## src/rtl/btn_conditioner_if.sv

```systemverilog
// Button bundle between the raw pads and the debounced outputs of btn_conditioner.
// The conditioner takes the slave side; the master side drives the pads and observes the outputs.
interface btn_conditioner_if #(
  parameter int unsigned NUM_BTN = 4
);
  logic [NUM_BTN-1:0] btn_raw;
  logic [NUM_BTN-1:0] btn_level;
  logic [NUM_BTN-1:0] btn_event;
  logic [NUM_BTN-1:0] btn_held;

  modport master (
    output btn_raw,
    input  btn_level,
    input  btn_event,
    input  btn_held
  );

  modport slave (
    input  btn_raw,
    output btn_level,
    output btn_event,
    output btn_held
  );
endinterface

```

## src/rtl/btn_conditioner.sv

```systemverilog
// Push-button conditioner: 2-flop sync, debounce, press event with auto-repeat while held.
// Auto-repeat and btn_held are built only when AUTOREPEAT_EN is defined.
module btn_conditioner #(
  parameter int unsigned NUM_BTN        = 4,
  parameter int unsigned DEBOUNCE_CYC   = 500000,
  parameter int unsigned HOLD_CYC       = 25000000,
  parameter int unsigned REPEAT_CYC     = 5000000,
  parameter bit          BTN_ACTIVE_LOW = 1'b1
) (
  input logic              clk,
  input logic              RST,
  btn_conditioner_if.slave btn
);
  localparam int unsigned        DEB_W    = $clog2(DEBOUNCE_CYC + 1);
  localparam logic [NUM_BTN-1:0] RELEASED = {NUM_BTN{BTN_ACTIVE_LOW}};

`ifdef AUTOREPEAT_EN
  localparam int unsigned HOLD_MAX = (HOLD_CYC > REPEAT_CYC) ? HOLD_CYC : REPEAT_CYC;
  localparam int unsigned HOLD_W   = $clog2(HOLD_MAX + 1);

  typedef enum logic [1:0] {IDLE, PRESSED, REPEAT} state_t;
`else
  typedef enum logic {IDLE, PRESSED} state_t;
`endif

  logic [NUM_BTN-1:0] sync1;
  logic [NUM_BTN-1:0] sync2;
  logic [NUM_BTN-1:0] pressed;

  // Synchronisers reset to the released pad level so reset never looks like a press.
  always_ff @(posedge clk or negedge RST) begin
    if (!RST) begin
      sync1 <= RELEASED;
      sync2 <= RELEASED;
    end else begin
      sync1 <= btn.btn_raw;
      sync2 <= sync1;
    end
  end

  assign pressed = BTN_ACTIVE_LOW ? ~sync2 : sync2;

  for (genvar i = 0; i < int'(NUM_BTN); i++) begin : g_ch
    logic [DEB_W-1:0] deb_cnt;
    logic [DEB_W-1:0] deb_nxt;
    logic             level_q;
    logic             level_nxt;
    logic             event_q;
    state_t           state;

    // Level flips only after DEBOUNCE_CYC consecutive disagreeing samples.
    always_comb begin
      level_nxt = level_q;
      deb_nxt   = '0;
      if (pressed[i] != level_q) begin
        if (deb_cnt == DEB_W'(DEBOUNCE_CYC - 1)) begin
          level_nxt = ~level_q;
        end else begin
          deb_nxt = deb_cnt + 1'b1;
        end
      end
    end

    always_ff @(posedge clk or negedge RST) begin
      if (!RST) begin
        deb_cnt <= '0;
        level_q <= 1'b0;
      end else begin
        deb_cnt <= deb_nxt;
        level_q <= level_nxt;
      end
    end

`ifdef AUTOREPEAT_EN
    logic [HOLD_W-1:0] hold_cnt;
    logic              held_q;

    // FSM follows level_nxt so the press pulse lands in the first cycle btn_level reads 1
    // and a release always wins over a coincident repeat.
    always_ff @(posedge clk or negedge RST) begin
      if (!RST) begin
        state    <= IDLE;
        hold_cnt <= '0;
        event_q  <= 1'b0;
        held_q   <= 1'b0;
      end else begin
        event_q <= 1'b0;
        held_q  <= 1'b0;
        if (!level_nxt) begin
          state    <= IDLE;
          hold_cnt <= '0;
        end else begin
          case (state)
            IDLE: begin
              event_q  <= 1'b1;
              state    <= PRESSED;
              hold_cnt <= '0;
            end
            PRESSED: begin
              if (hold_cnt == HOLD_W'(HOLD_CYC - 1)) begin
                event_q  <= 1'b1;
                state    <= REPEAT;
                hold_cnt <= '0;
              end else begin
                hold_cnt <= hold_cnt + 1'b1;
              end
            end
            REPEAT: begin
              held_q <= 1'b1;
              if (hold_cnt == HOLD_W'(REPEAT_CYC - 1)) begin
                event_q  <= 1'b1;
                hold_cnt <= '0;
              end else begin
                hold_cnt <= hold_cnt + 1'b1;
              end
            end
            default: begin
              state    <= IDLE;
              hold_cnt <= '0;
            end
          endcase
        end
      end
    end

    assign btn.btn_held[i] = held_q;
`else
    // Single pulse per accepted press; no repeat timing.
    always_ff @(posedge clk or negedge RST) begin
      if (!RST) begin
        state   <= IDLE;
        event_q <= 1'b0;
      end else begin
        event_q <= 1'b0;
        if (!level_nxt) begin
          state <= IDLE;
        end else if (state == IDLE) begin
          event_q <= 1'b1;
          state   <= PRESSED;
        end
      end
    end

    assign btn.btn_held[i] = 1'b0;
`endif

    assign btn.btn_level[i] = level_q;
    assign btn.btn_event[i] = event_q;
  end
endmodule

```

## src/flat_wrapper.sv

```systemverilog
// flat-port wrapper written by rule: the top's interface ports become plain ports
module btn_conditioner_flat 
#(
  parameter int unsigned NUM_BTN        = 4,
  parameter int unsigned DEBOUNCE_CYC   = 500000,
  parameter int unsigned HOLD_CYC       = 25000000,
  parameter int unsigned REPEAT_CYC     = 5000000,
  parameter bit          BTN_ACTIVE_LOW = 1'b1
)
  (clk, RST, btn_btn_raw, btn_btn_level, btn_btn_event, btn_btn_held);
  btn_conditioner_if #(.NUM_BTN(NUM_BTN)) btn_i ();
  input logic clk;
  input logic RST;
  input wire logic [$bits(btn_i.btn_raw)-1:0] btn_btn_raw;
  output wire logic [$bits(btn_i.btn_level)-1:0] btn_btn_level;
  output wire logic [$bits(btn_i.btn_event)-1:0] btn_btn_event;
  output wire logic [$bits(btn_i.btn_held)-1:0] btn_btn_held;
  assign btn_i.btn_raw = btn_btn_raw;
  assign btn_btn_level = btn_i.btn_level;
  assign btn_btn_event = btn_i.btn_event;
  assign btn_btn_held = btn_i.btn_held;
  btn_conditioner #(.NUM_BTN(NUM_BTN), .DEBOUNCE_CYC(DEBOUNCE_CYC), .HOLD_CYC(HOLD_CYC), .REPEAT_CYC(REPEAT_CYC), .BTN_ACTIVE_LOW(BTN_ACTIVE_LOW)) u_core (.clk(clk), .RST(RST), .btn(btn_i));
endmodule
```

## config.mk

```make
export PLATFORM = asap7
export DESIGN_NAME = btn_conditioner_flat
export DESIGN_NICKNAME = d
export VERILOG_FILES = /design/src/rtl/btn_conditioner_if.sv /design/src/rtl/btn_conditioner.sv /design/src/flat_wrapper.sv
export SDC_FILE = /design/constraint.sdc
export NUM_CORES = 1
export LEC_CHECK = 0
export BUFFER_PORTS_ARGS = -buffer_cell BUFx2_ASAP7_75t_R
export CAP_MARGIN = 10
export CORE_MARGIN = 1.5
export CORE_UTILIZATION = 55
export CORNER = WC
export CTS_BUF_LIST = BUFx4_ASAP7_75t_R BUFx8_ASAP7_75t_R BUFx16f_ASAP7_75t_R
export DETAILED_ROUTE_END_ITERATION = 8
export MAX_ROUTING_LAYER = M5
export PLACE_DENSITY = 0.74
export SLEW_MARGIN = 20
export SYNTH_ARGS = -nofsm -noshare
export SYNTH_HDL_FRONTEND = slang
export SYNTH_SLANG_ARGS = --single-unit
```

## constraint.sdc

```tcl
# times in ps, capacitances in fF
create_clock -name clk -period 519 [get_ports clk]
set_clock_uncertainty 20 [all_clocks]
set_input_delay 51.9 -clock clk [delete_from_list [all_inputs] [get_ports clk]]
set_output_delay 51.9 -clock clk [all_outputs]
set_load 0.5 [all_outputs]
```

==> results.md, run 1 <==
- Die area: approximately 200 sq um
- Register share of total power: ~50%
- Final wirelength: roughly 1.1 mm
- Crit share post-route: between 90% and 100%
- Outcome: finished, final reports clean
- Reg clk slew, reported paths: about 42 ps
- Total CTS buffers: 9
- Cells on Worst Hold Path: 4
- Final worst path period need: approximately 490 ps
- # IOs: 18
- Clock share of power: a little over two fifths
- Register area share after synthesis: between 40% and 50%
- Post-Synthesis Cells: about 460
- CTS Root Cell: BUFx4
- Setup-failing EPs final: 0
- Worst hold start: btn_btn_raw[3]
- Worst Setup End Kind: register
- #FFs+latches synth: 92
- Post-synthesis xor/xnor area fraction: slightly above 4%
- Initial Utilization: between 50% and 60%
- Reg2reg setup slack: about 32 ps
- Rows: 41
- Worst hold margin: 7.239 ps
- 1st-iter DRT viols: approximately 120
- Ys flop type: DFFASRHQNx1
- Worst min-delay path category: in -> reg
- Mean Syn Cell Area: ~0.15 sq um
- First-pass GRT wire length: between 1.5 and 2 mm
- Drt via density: between 6 and 7
- Worst path required time: between 500 and 600 ps
- Critical path class: reg -> reg
- Clock sinks: 92
- Power Internal: around 0.00013 W
- Worst slew margin: 46.64%
- CP max FO: 9
- Setup Buffers After CTS: 0
- # Max-Cap Violations: 0
- Register area: about 35 sq um
- WHS Endpoint: u_core.sync1[3]
- CTS tree: built
- Die height: roughly 14 um
- Share of layout cells above drive strength 1: 21.75%
- Combinational share of power: under 10%
- Reg2reg path depth: 4
- P_leak: around 730 nW
- CTS H-tree depth: 3
- Adder-cell share of the synthesized area: 0%
- CP Launch Type: register
- Asr flop ratio synth: 100.0%
- Final Max Slew Viols: 0
- Post-synthesis compound-gate area fraction: a little under a tenth
- Drt first pass iters: 2
- Switch Pwr: between 0.00007 and 0.00008 W
- Final Hold Violating Endpoints: 0
- Setup tns final: 0 ps
- Area delta synth->final: 12.17%
- Aggregate global-route resource usage: 8.727%
- Port Buffers: 13
- R2R Path End: u_core.g_ch[1].deb_cnt[15]
- Drc violations: 0
- Placer Congestion: between 0.4 and 0.5
- Unique cell type count in the Yosys netlist: 33
- Yosys warnings: 1
- Core Box Area: between 100 and 150 sq um
- # fillers: 663
- # hold bufs at CTS: 16
- Largest family of logic cells by synthesized area: simple AND/OR/NAND/NOR gates
- Critical Path AT: approximately 540 ps
- Grt total ovfl: 0
- Tot Pwr: between 0.0002 and 0.00025 W
- Simple-gate share of the synthesized area: between 20 and 30%
- VDD IR max: 2.021 mV
- Footprint of the multi-input gates: roughly 30 sq um
- Crit Reg-Reg Startpoint: u_core.g_ch[1].deb_cnt[1]
- RSZ-0062 raised after global routing: false
- Resized Gates After CTS: 0
- Cell area after synthesis: 70.10 sq um
- ANT cells: 0
- F_max: just over 2000 MHz
- Routed vias: 4506
- Antenna-violating nets left: 0
- Worst-margin pin slew: 170.7 ps
- P per Cell Area: between 2000 and 3000 mW/mm^2
- Detailed placer's ending HPWL: around 750 um
- Pin count of the biggest net entering global routing: 34
- Worst skew pair latency: just under 100 ps
- CTS Buffer Depth: 2
- Die W: 14.29 um
- Routed len/inst: approximately 1.6 um
- Sw Share: between 30% and 40%
- Number of global-route vias before repair: 4182
- Final net count: around 590
==> Yosys cell counts (10+ instances only) <==
cell type,instances,share of area (%)
DFFASRHQNx1,92,50
INVx1,51,3.2
AND3x1,45,5.6
OR3x1,32,4.0
NAND2x1,31,3.9
OR4x1,26,3.8
OAI21x1,24,4.0
BUFx2,23,2.4
AND4x1,22,3.2
OR2x2,17,2.1
AND2x2,10,1.2
XNOR2x2,10,2.3
==> worst max path at each step <==
stage,start,to,slack (ps),cells past startpoint
2_1_floorplan,u_core.g_ch[0].deb_cnt[0],u_core.g_ch[0].deb_cnt[17],46,6
6_report,u_core.g_ch[1].deb_cnt[1],u_core.g_ch[1].deb_cnt[15],32,4
3_3_place_gp,u_core.g_ch[1].deb_cnt[1],u_core.g_ch[1].deb_cnt[15],40,4
4_1_cts,u_core.g_ch[1].deb_cnt[1],u_core.g_ch[1].deb_cnt[15],33,4
3_5_place_dp,u_core.g_ch[1].deb_cnt[1],u_core.g_ch[1].deb_cnt[15],34,4
5_1_grt,u_core.g_ch[1].deb_cnt[1],u_core.g_ch[1].deb_cnt[15],22,4
==> per-layer routing <==
metal | GRT usage [%] | routed length (um)
M7 | - | 0
M6 | - | 0
M5 | 2.734 | 32
M4 | 1.179 | 74
M3 | 13.65 | 559
M2 | 15.16 | 423
==> power by group through the flow <==
stage          Sequential, W  Combinational (W)   Clock, W
4_1_cts            0.0000994          0.0000194  0.0000864
3_3_place_gp        0.000102          0.0000175          0
5_1_grt            0.0000996          0.0000209  0.0000911
3_5_place_dp        0.000103          0.0000177          0
2_1_floorplan       0.000103          0.0000121          0
6_report           0.0000994          0.0000195  0.0000850
==> cells in the final DEF, fill, tap and decap left out, drive strengths merged, types with 5 or more instances in the layout <==
cell,netlist,final
DFFASRHQN,92,92
TIEHI,1,92
INV,51,57
BUF,32,52
AND3,46,46
OR3,32,32
NAND2,31,31
OR4,30,30
OAI21,24,24
AND4,22,22
OR2,20,20
XNOR2,10,10
AND2,10,10
XOR2,8,8
AOI21,8,8
NOR2,8,8
AND5,8,8
NOR3,7,7
OA21,5,5
==> logic make-up (layout without fill, tap and decap cells) <==
group,Yosys count,count (layout)
buf+inv,83,109
flops,92,92
xor+xnor,18,18
compound gates,50,50
other cells,2,96
simple gates,219,219
==> stage by stage <==
stage	utilization, %	worst slack [ps]	cells	cell area [sq um]
4_1_cts	63.24	32.99	666	78.63
3_3_place_gp	61.16	39.53	635	76.05
3_5_place_dp	61.16	33.57	635	76.05
2_1_floorplan	-	46.15	558	74.21
6_report	63.24	32.49	666	78.63
5_1_grt	63.24	21.72	666	78.63
==> area by class of cell <==
cell class,count,area share (%)
clock inverter,6,0.6304
tie,96,5.340
inverter,51,2.837
timing repair buffer,43,4.061
tap,82,3.041
sequential,92,44.35
clock buffer,9,1.168
multi-input combinational,287,38.57
==> state kept, by name, indices dropped and copies added, names as in the netlist <==
register             cells
u_core.g_ch.deb_cnt     76
u_core.g_ch.event_q      4
u_core.g_ch.level_q      4
u_core.sync1             4
u_core.sync2             4
==> critical path: stages, from the launching register on <==
cell and delay [ps]:
DFFASRHQNx1 119, OR5x1 115, OR4x1 106, XOR2x2 68
AND3x1 36
(Power assumes the default switching activity.)
==> run 2: changes to the inputs <==
==> constraint.sdc (replaced) <==
# times in ps, capacitances in fF
create_clock -name clk -period 519 [get_ports clk]
set_clock_uncertainty 20 [all_clocks]
set_input_delay 77.85 -clock clk [delete_from_list [all_inputs] [get_ports clk]]
set_output_delay 77.85 -clock clk [all_outputs]
set_load 0.5 [all_outputs]
==> run 2 against run 1 <==
Net effect: total power grew 1.9%; sequential share of layout area is essentially flat; global-route usage grew 0.094 points; utilization is essentially flat; die area is the same; register-to-register slack gained 4 ps; hold slack gained 1.1 ps; maximum frequency grew 0.91%; clock power grew 5.1%; first-iteration DRC count grew 60%; worst setup slack gained 4.4 ps; highest routed layer unchanged.
==> results.md, run 2 (synthesis gave the netlist of run 1 again) <==
- Outcome: finished, final reports clean
- Power Internal: 0.0001370 W (+3.2%)
- Port Buffers: 13 (unchanged)
- Final Hold Violating Endpoints: 0 (unchanged)
- Slowest CP cell: DFFASRHQNx1
- F_max: 2074 MHz (+0.91%)
- Rows: 41 (unchanged)
- Initial Utilization: 56.38% (unchanged)
- Worst skew pair latency: 96 ps (about the same)
- Most frequent cells in the layout: DFFASRHQNx1, TIEHIx1, INVx1
- Drt via density: 6.812 (+0.68%)
- First-pass GRT wire length: 1.879 mm (+1.2%)
- Grt total ovfl: 0 (unchanged)
- Crit share post-route: 92.89% (-0.85 points)
- Combinational share of power: 9.2% (-0.4 points)
- Die area: 204.2 sq um (unchanged)
- CTS H-tree depth: 3 (unchanged)
- Worst-margin pin slew: 159.4 ps (-11.39 ps)
- Drt first pass iters: 3 (+1)
- ANT cells: 0 (unchanged)
- Critical path, cell by cell: OR5x1, OR4x1, XOR2x2, AND3x1
- Util after Layout: 63.19% (about the same)
- 1st-iter DRT viols: 186 (+60%)
- Share of layout cells above drive strength 1: 21.48% (-0.27 points)
- Pin count of the biggest net entering global routing: 39 (+15%)
- P per Cell Area: 2645 mW/mm^2 (+2.0%)
- Final worst path period need: 482.1 ps (-4.405 ps)
- # fillers: 679 (+2.4%)
- Clock share of power: 43.0% (+1.3 points)
- Register with the most flip-flops: u_core.g_ch.deb_cnt
- Worst hold margin: 8.344 ps (+1.105 ps)
- Final net count: 583 (-0.51%)
- Core Box Area: 124.3 sq um (unchanged)
- Setup tns final: 0 ps (unchanged)
- Placed cells: 638 (+0.47%)
- CP Launch Type: register
- Switch Pwr: 0.00007003 W (-0.61%)
- WL M3: 594 um (+6.3%)
- Area delta synth->final: 12.08% (about the same)
- CTS Buffer Depth: 2 (unchanged)
- Clock sinks: 92 (unchanged)
- Register share of total power: 47.9% (-0.9 points)
- Setup-failing EPs final: 0 (unchanged)
- Aggregate global-route resource usage: 8.821% (+0.094 points)
- CTS Root Cell: BUFx4
- Footprint of the multi-input gates: 30.33 sq um (unchanged)
- P_leak: 733.8 nW (about the same)
- RSZ-0062 raised after global routing: false
- M4 wire len: 67 um (-9.5%)
- Tot Pwr: 0.0002078 W (+1.9%)
- # Max-Cap Violations: 0 (unchanged)
- Max FFs per register: 76 (unchanged)
- CTS tree: built
- Drc violations: 0 (unchanged)
- Final Max Slew Viols: 0 (unchanged)
- Routed len/inst: 1.670 um (+2.0%)
- Sw Share: 33.70% (-0.85 points)
- Die W: 14.29 um (unchanged)
- Resized Gates After CTS: 0 (unchanged)
- # IOs: 18 (unchanged)
- Reg clk slew, reported paths: 41 ps (about the same)
- Placer Congestion: 0.4931 (-0.22%)
- Die height: 14.29 um (unchanged)
- Register area: 34.88 sq um (unchanged)
- Antenna-violating nets left: 0 (unchanged)
- Top Metal Used: M5
- Routed vias: 4523 (+0.38%)
- M2 WL: 416 um (-1.7%)
- Final wirelength: 1.109 mm (+1.7%)
- Worst path required time: 572 ps (about the same)
- Worst min-delay path category: in -> reg
- Worst slew margin: 50.20% (+3.6 points)
- Critical Path AT: 535 ps (-5 ps)
- Critical path class: reg -> reg
- Max incr delay on CP: 119 ps (about the same)
- Reg2reg setup slack: 37 ps (+4 ps)
- Total CTS buffers: 9 (unchanged)
- CP max FO: 8 (-1)
- VDD IR max: 1.779 mV (-12%)
- Number of global-route vias before repair: 4228 (+1.1%)
- Detailed placer's ending HPWL: 800.5 um (+7.0%)
- Worst Setup End Kind: register
- Non-filler instance count after layout: 664 (-0.30%)
-- run 2: final timing paths --
check / cells after the start / to / from
setup / recovery: 4 / u_core.g_ch[1].deb_cnt[15] / u_core.g_ch[1].deb_cnt[1]
hold / removal: 3 / u_core.sync1[2] / btn_btn_raw[2]
setup reg to reg: 4 / u_core.g_ch[1].deb_cnt[15] / u_core.g_ch[1].deb_cnt[1]
hold reg to reg: 1 / u_core.sync2[2] / u_core.sync1[2]
max in group asynchronous: 4 / u_core.sync1[1] / RST
min in group asynchronous: 3 / u_core.g_ch[3].deb_cnt[17] / RST
-- run 2: critical path: cells and delay by family, from the launching register on --
kind	cells	cell delay (ps)
XOR/XNOR	1	68
flip-flops	1	119
AND/OR/NAND/NOR	3	252
-- run 2: per-layer routing --
layer  up-vias  GRT usage [%]
M2        2585          14.85
M7           -              -
M6           0              -
M1        1727              -
M5           0          2.439
M3         186          14.17
M4          25          1.502
-- run 2: area by class of cell --
type	count	share of cell area [%]
Inverter	51	2.839
Timing Repair Buffer	40	3.804
Sequential cell	92	44.39
Clock inverter	6	0.5938
Tie cell	96	5.344
Tap cell	82	3.043
Clock buffer	10	1.392
Multi-Input combinational cell	287	38.60
-- run 2: power groups by stage --
stage | combinational, W | clock, W | sequential [W]
detailed placement | 0.0000179 | 0 | 0.000103
floorplan | 0.0000121 | 0 | 0.000103
CTS | 0.0000188 | 0.0000908 | 0.0000995
finish | 0.0000191 | 0.0000893 | 0.0000995
global placement | 0.0000177 | 0 | 0.000102
global route | 0.0000206 | 0.0000964 | 0.0000996
-- run 2: repair_timing --
action                                 4_1_cts  5_1_grt
setup buffers                                0        0
endpoints found under the hold margin       33        2
hold buffers                                 9        1
-- run 2: per-stage QoR --
stage               instance area (sq um)  setup WS [ps]
finish                              78.57          36.90
global route                        78.57          24.14
CTS                                 78.50          37.51
detailed placement                  76.28          39.29
global placement                    76.28          44.67
floorplan                           74.21          46.15
==> run 3: changes to the inputs <==
REMOVE_ABC_BUFFERS = 1   (was unset)
==> run 3 against run 2 <==
Net effect: cell area up 0.22%; maximum frequency is 2.5% higher; clock power rose by 5.4%; wire length up 2.3%; first-iteration DRC count decreased by 60%; register-to-register slack improved by 12 ps; utilization grew 0.14 points; critical path type unchanged; critical endpoint is now u_core.g_ch[0].deb_cnt[13].
==> results.md, run 3 (synthesis gave the netlist of run 1 again) <==
- Outcome: finished, final reports clean
- # Max-Cap Violations: 0 (unchanged)
- Sw Share: 34.52% (+0.82 points)
- Resized Gates After CTS: 0 (unchanged)
- Area of placed instances: 76.01 sq um (-0.36%)
- Final Max Slew Viols: 0 (unchanged)
- # fillers: 647 (-4.7%)
- Die area: 204.2 sq um (unchanged)
- Switch Pwr: 0.00007333 W (+4.7%)
- Setup tns final: 0 ps (unchanged)
- Initial Utilization: 56.38% (unchanged)
- Clock sinks: 92 (unchanged)
- Grt total ovfl: 0 (unchanged)
- Routed len/inst: 1.713 um (+2.6%)
- Reg2reg setup slack: 49 ps (+12 ps)
- Worst hold margin: 6.408 ps (-1.936 ps)
- RSZ-0062 raised after global routing: false
- CTS Buffer Depth: 2 (unchanged)
- Core Box Area: 124.3 sq um (unchanged)
- Worst slew margin: 34.72% (-15 points)
- Reg clk slew, reported paths: 46 ps (+4 ps)
- Worst Setup End Kind: register
- Worst min-delay path category: in -> async
- Critical Path AT: 521 ps (-14 ps)
- Crit share post-route: 90.62% (-2.3 points)
- CTS H-tree depth: 3 (unchanged)
- Final wirelength: 1.134 mm (+2.3%)
- Rows: 41 (unchanged)
- Setup-failing EPs final: 0 (unchanged)
- Worst setup margin: 48.68 ps (+11.78 ps)
- Register share of total power: 46.9% (-1.0 points)
- Drc violations: 0 (unchanged)
- Final worst path period need: 470.3 ps (-11.78 ps)
- CTS Root Cell: BUFx4
- Placer Congestion: 0.5312 (+7.7%)
- Cell area after layout: 78.75 sq um (+0.22%)
- Detailed placer's ending HPWL: 803.4 um (+0.36%)
- ANT cells: 0 (unchanged)
- Worst skew pair latency: 98 ps (+2 ps)
- Share of layout cells above drive strength 1: 21.21% (-0.27 points)
- Area delta synth->final: 12.33%
- P per Cell Area: 2698 mW/mm^2 (+2.0%)
- P_leak: 734.0 nW (about the same)
- CTS tree: built
- CP Launch Point: u_core.g_ch[0].deb_cnt[2]
- Pin count of the biggest net entering global routing: 53 (+36%)
- CP Launch Type: register
- Drt via density: 6.798 (-0.21%)
- Crit Reg-Reg Startpoint: u_core.g_ch[0].deb_cnt[2]
- Die height: 14.29 um (unchanged)
- # IOs: 18 (unchanged)
- Most frequent cells in the layout: DFFASRHQNx1, TIEHIx1, INVx1
- Aggregate global-route resource usage: 8.887% (+0.065 points)
- Final net count: 581 (-0.34%)
- Power Internal: 0.0001384 W (+0.98%)
- CP max FO: 12 (+4)
- Clock share of power: 44.3% (+1.3 points)
- Register with the most flip-flops: u_core.g_ch.deb_cnt
- Worst-margin pin slew: 208.9 ps (+49.53 ps)
- First-pass GRT wire length: 1.871 mm (-0.43%)
- Combinational share of power: 8.9% (-0.3 points)
- Number of global-route vias before repair: 4203 (-0.59%)
- 1st-iter DRT viols: 75 (-60%)
- R2R Path End: u_core.g_ch[0].deb_cnt[13]
- Total CTS buffers: 9 (unchanged)
- Antenna-violating nets left: 0 (unchanged)
- Reg2reg path depth: 4 (unchanged)
- Port Buffers: 13 (unchanged)
- Die W: 14.29 um (unchanged)
- VDD IR max: 1.751 mV (-1.6%)
- Final Hold Violating Endpoints: 0 (unchanged)
- Max FFs per register: 76 (unchanged)
- F_max: 2126 MHz (+2.5%)
- DP Worst Slack: 53.45 ps (+14.16 ps)
- Drt first pass iters: 4 (+1)
- Critical path class: reg -> reg
- Routed vias: 4500 (-0.51%)
- Worst path required time: 570 ps (-2 ps)
-- run 3: stage by stage --
step	utilization (%)	std cells	power, W
6_report	63.33	662	0.0002124
5_1_grt	63.33	662	0.0002201
3_5_place_dp	61.13	634	0.0001202
3_3_place_gp	61.13	634	0.0001200
2_1_floorplan	-	526	0.0001142
4_1_cts	63.16	659	0.0002134
-- run 3: final cells by class --
class / count / area (sq um) / area share, %
Timing Repair Buffer: 38 / 2.858 / 3.629
Tap cell: 82 / 2.391 / 3.036
Tie cell: 96 / 4.199 / 5.332
Clock buffer: 10 / 1.094 / 1.389
Multi-Input combinational cell: 287 / 30.33 / 38.51
Sequential cell: 92 / 34.88 / 44.29
Inverter: 51 / 2.231 / 2.833
Clock inverter: 6 / 0.7727 / 0.9813
-- run 3: how the worst max path moves through the flow --
stage                                       endpoint  slack (ps)  depth (start not counted)
after floorplan           u_core.g_ch[1].deb_cnt[15]          34                          4
after CTS                 u_core.g_ch[0].deb_cnt[13]          48                          4
after global routing          u_core.g_ch[3].level_q          38                          5
after global placement    u_core.g_ch[0].deb_cnt[13]          58                          4
final                     u_core.g_ch[0].deb_cnt[13]          49                          4
after detailed placement      u_core.g_ch[3].level_q          53                          5
-- run 3: per-layer routing --
metal  up-vias  track usage [%]  routed length [um]
M7           -                -                   0
M4          24            1.426                  71
M1        1723                -                   -
M5           0            2.439                  27
M6           0                -                   0
M3         201            14.56                 596
M2        2552            14.72                 439
-- run 3: power by group through the flow --
stage / Sequential [W] / Clock (W) / Combinational [W]
2_1_floorplan: 0.000103 / 0 / 0.0000112
3_3_place_gp: 0.000103 / 0 / 0.0000173
3_5_place_dp: 0.000103 / 0 / 0.0000174
4_1_cts: 0.0000996 / 0.0000954 / 0.0000184
5_1_grt: 0.0000997 / 0.000100 / 0.0000203
6_report: 0.0000996 / 0.0000941 / 0.0000188
-- run 3: what timing repair did --
action,4_1_cts,5_1_grt
setup buffers,0,0
hold endpoints to repair,46,3
hold buffers,9,3
-- run 3: worst max-delay path: stages (launching register included) --
cell	delay, ps
DFFASRHQNx1	117
OR5x2	104
OR4x2	109
XOR2x2	66
AND2x2	28
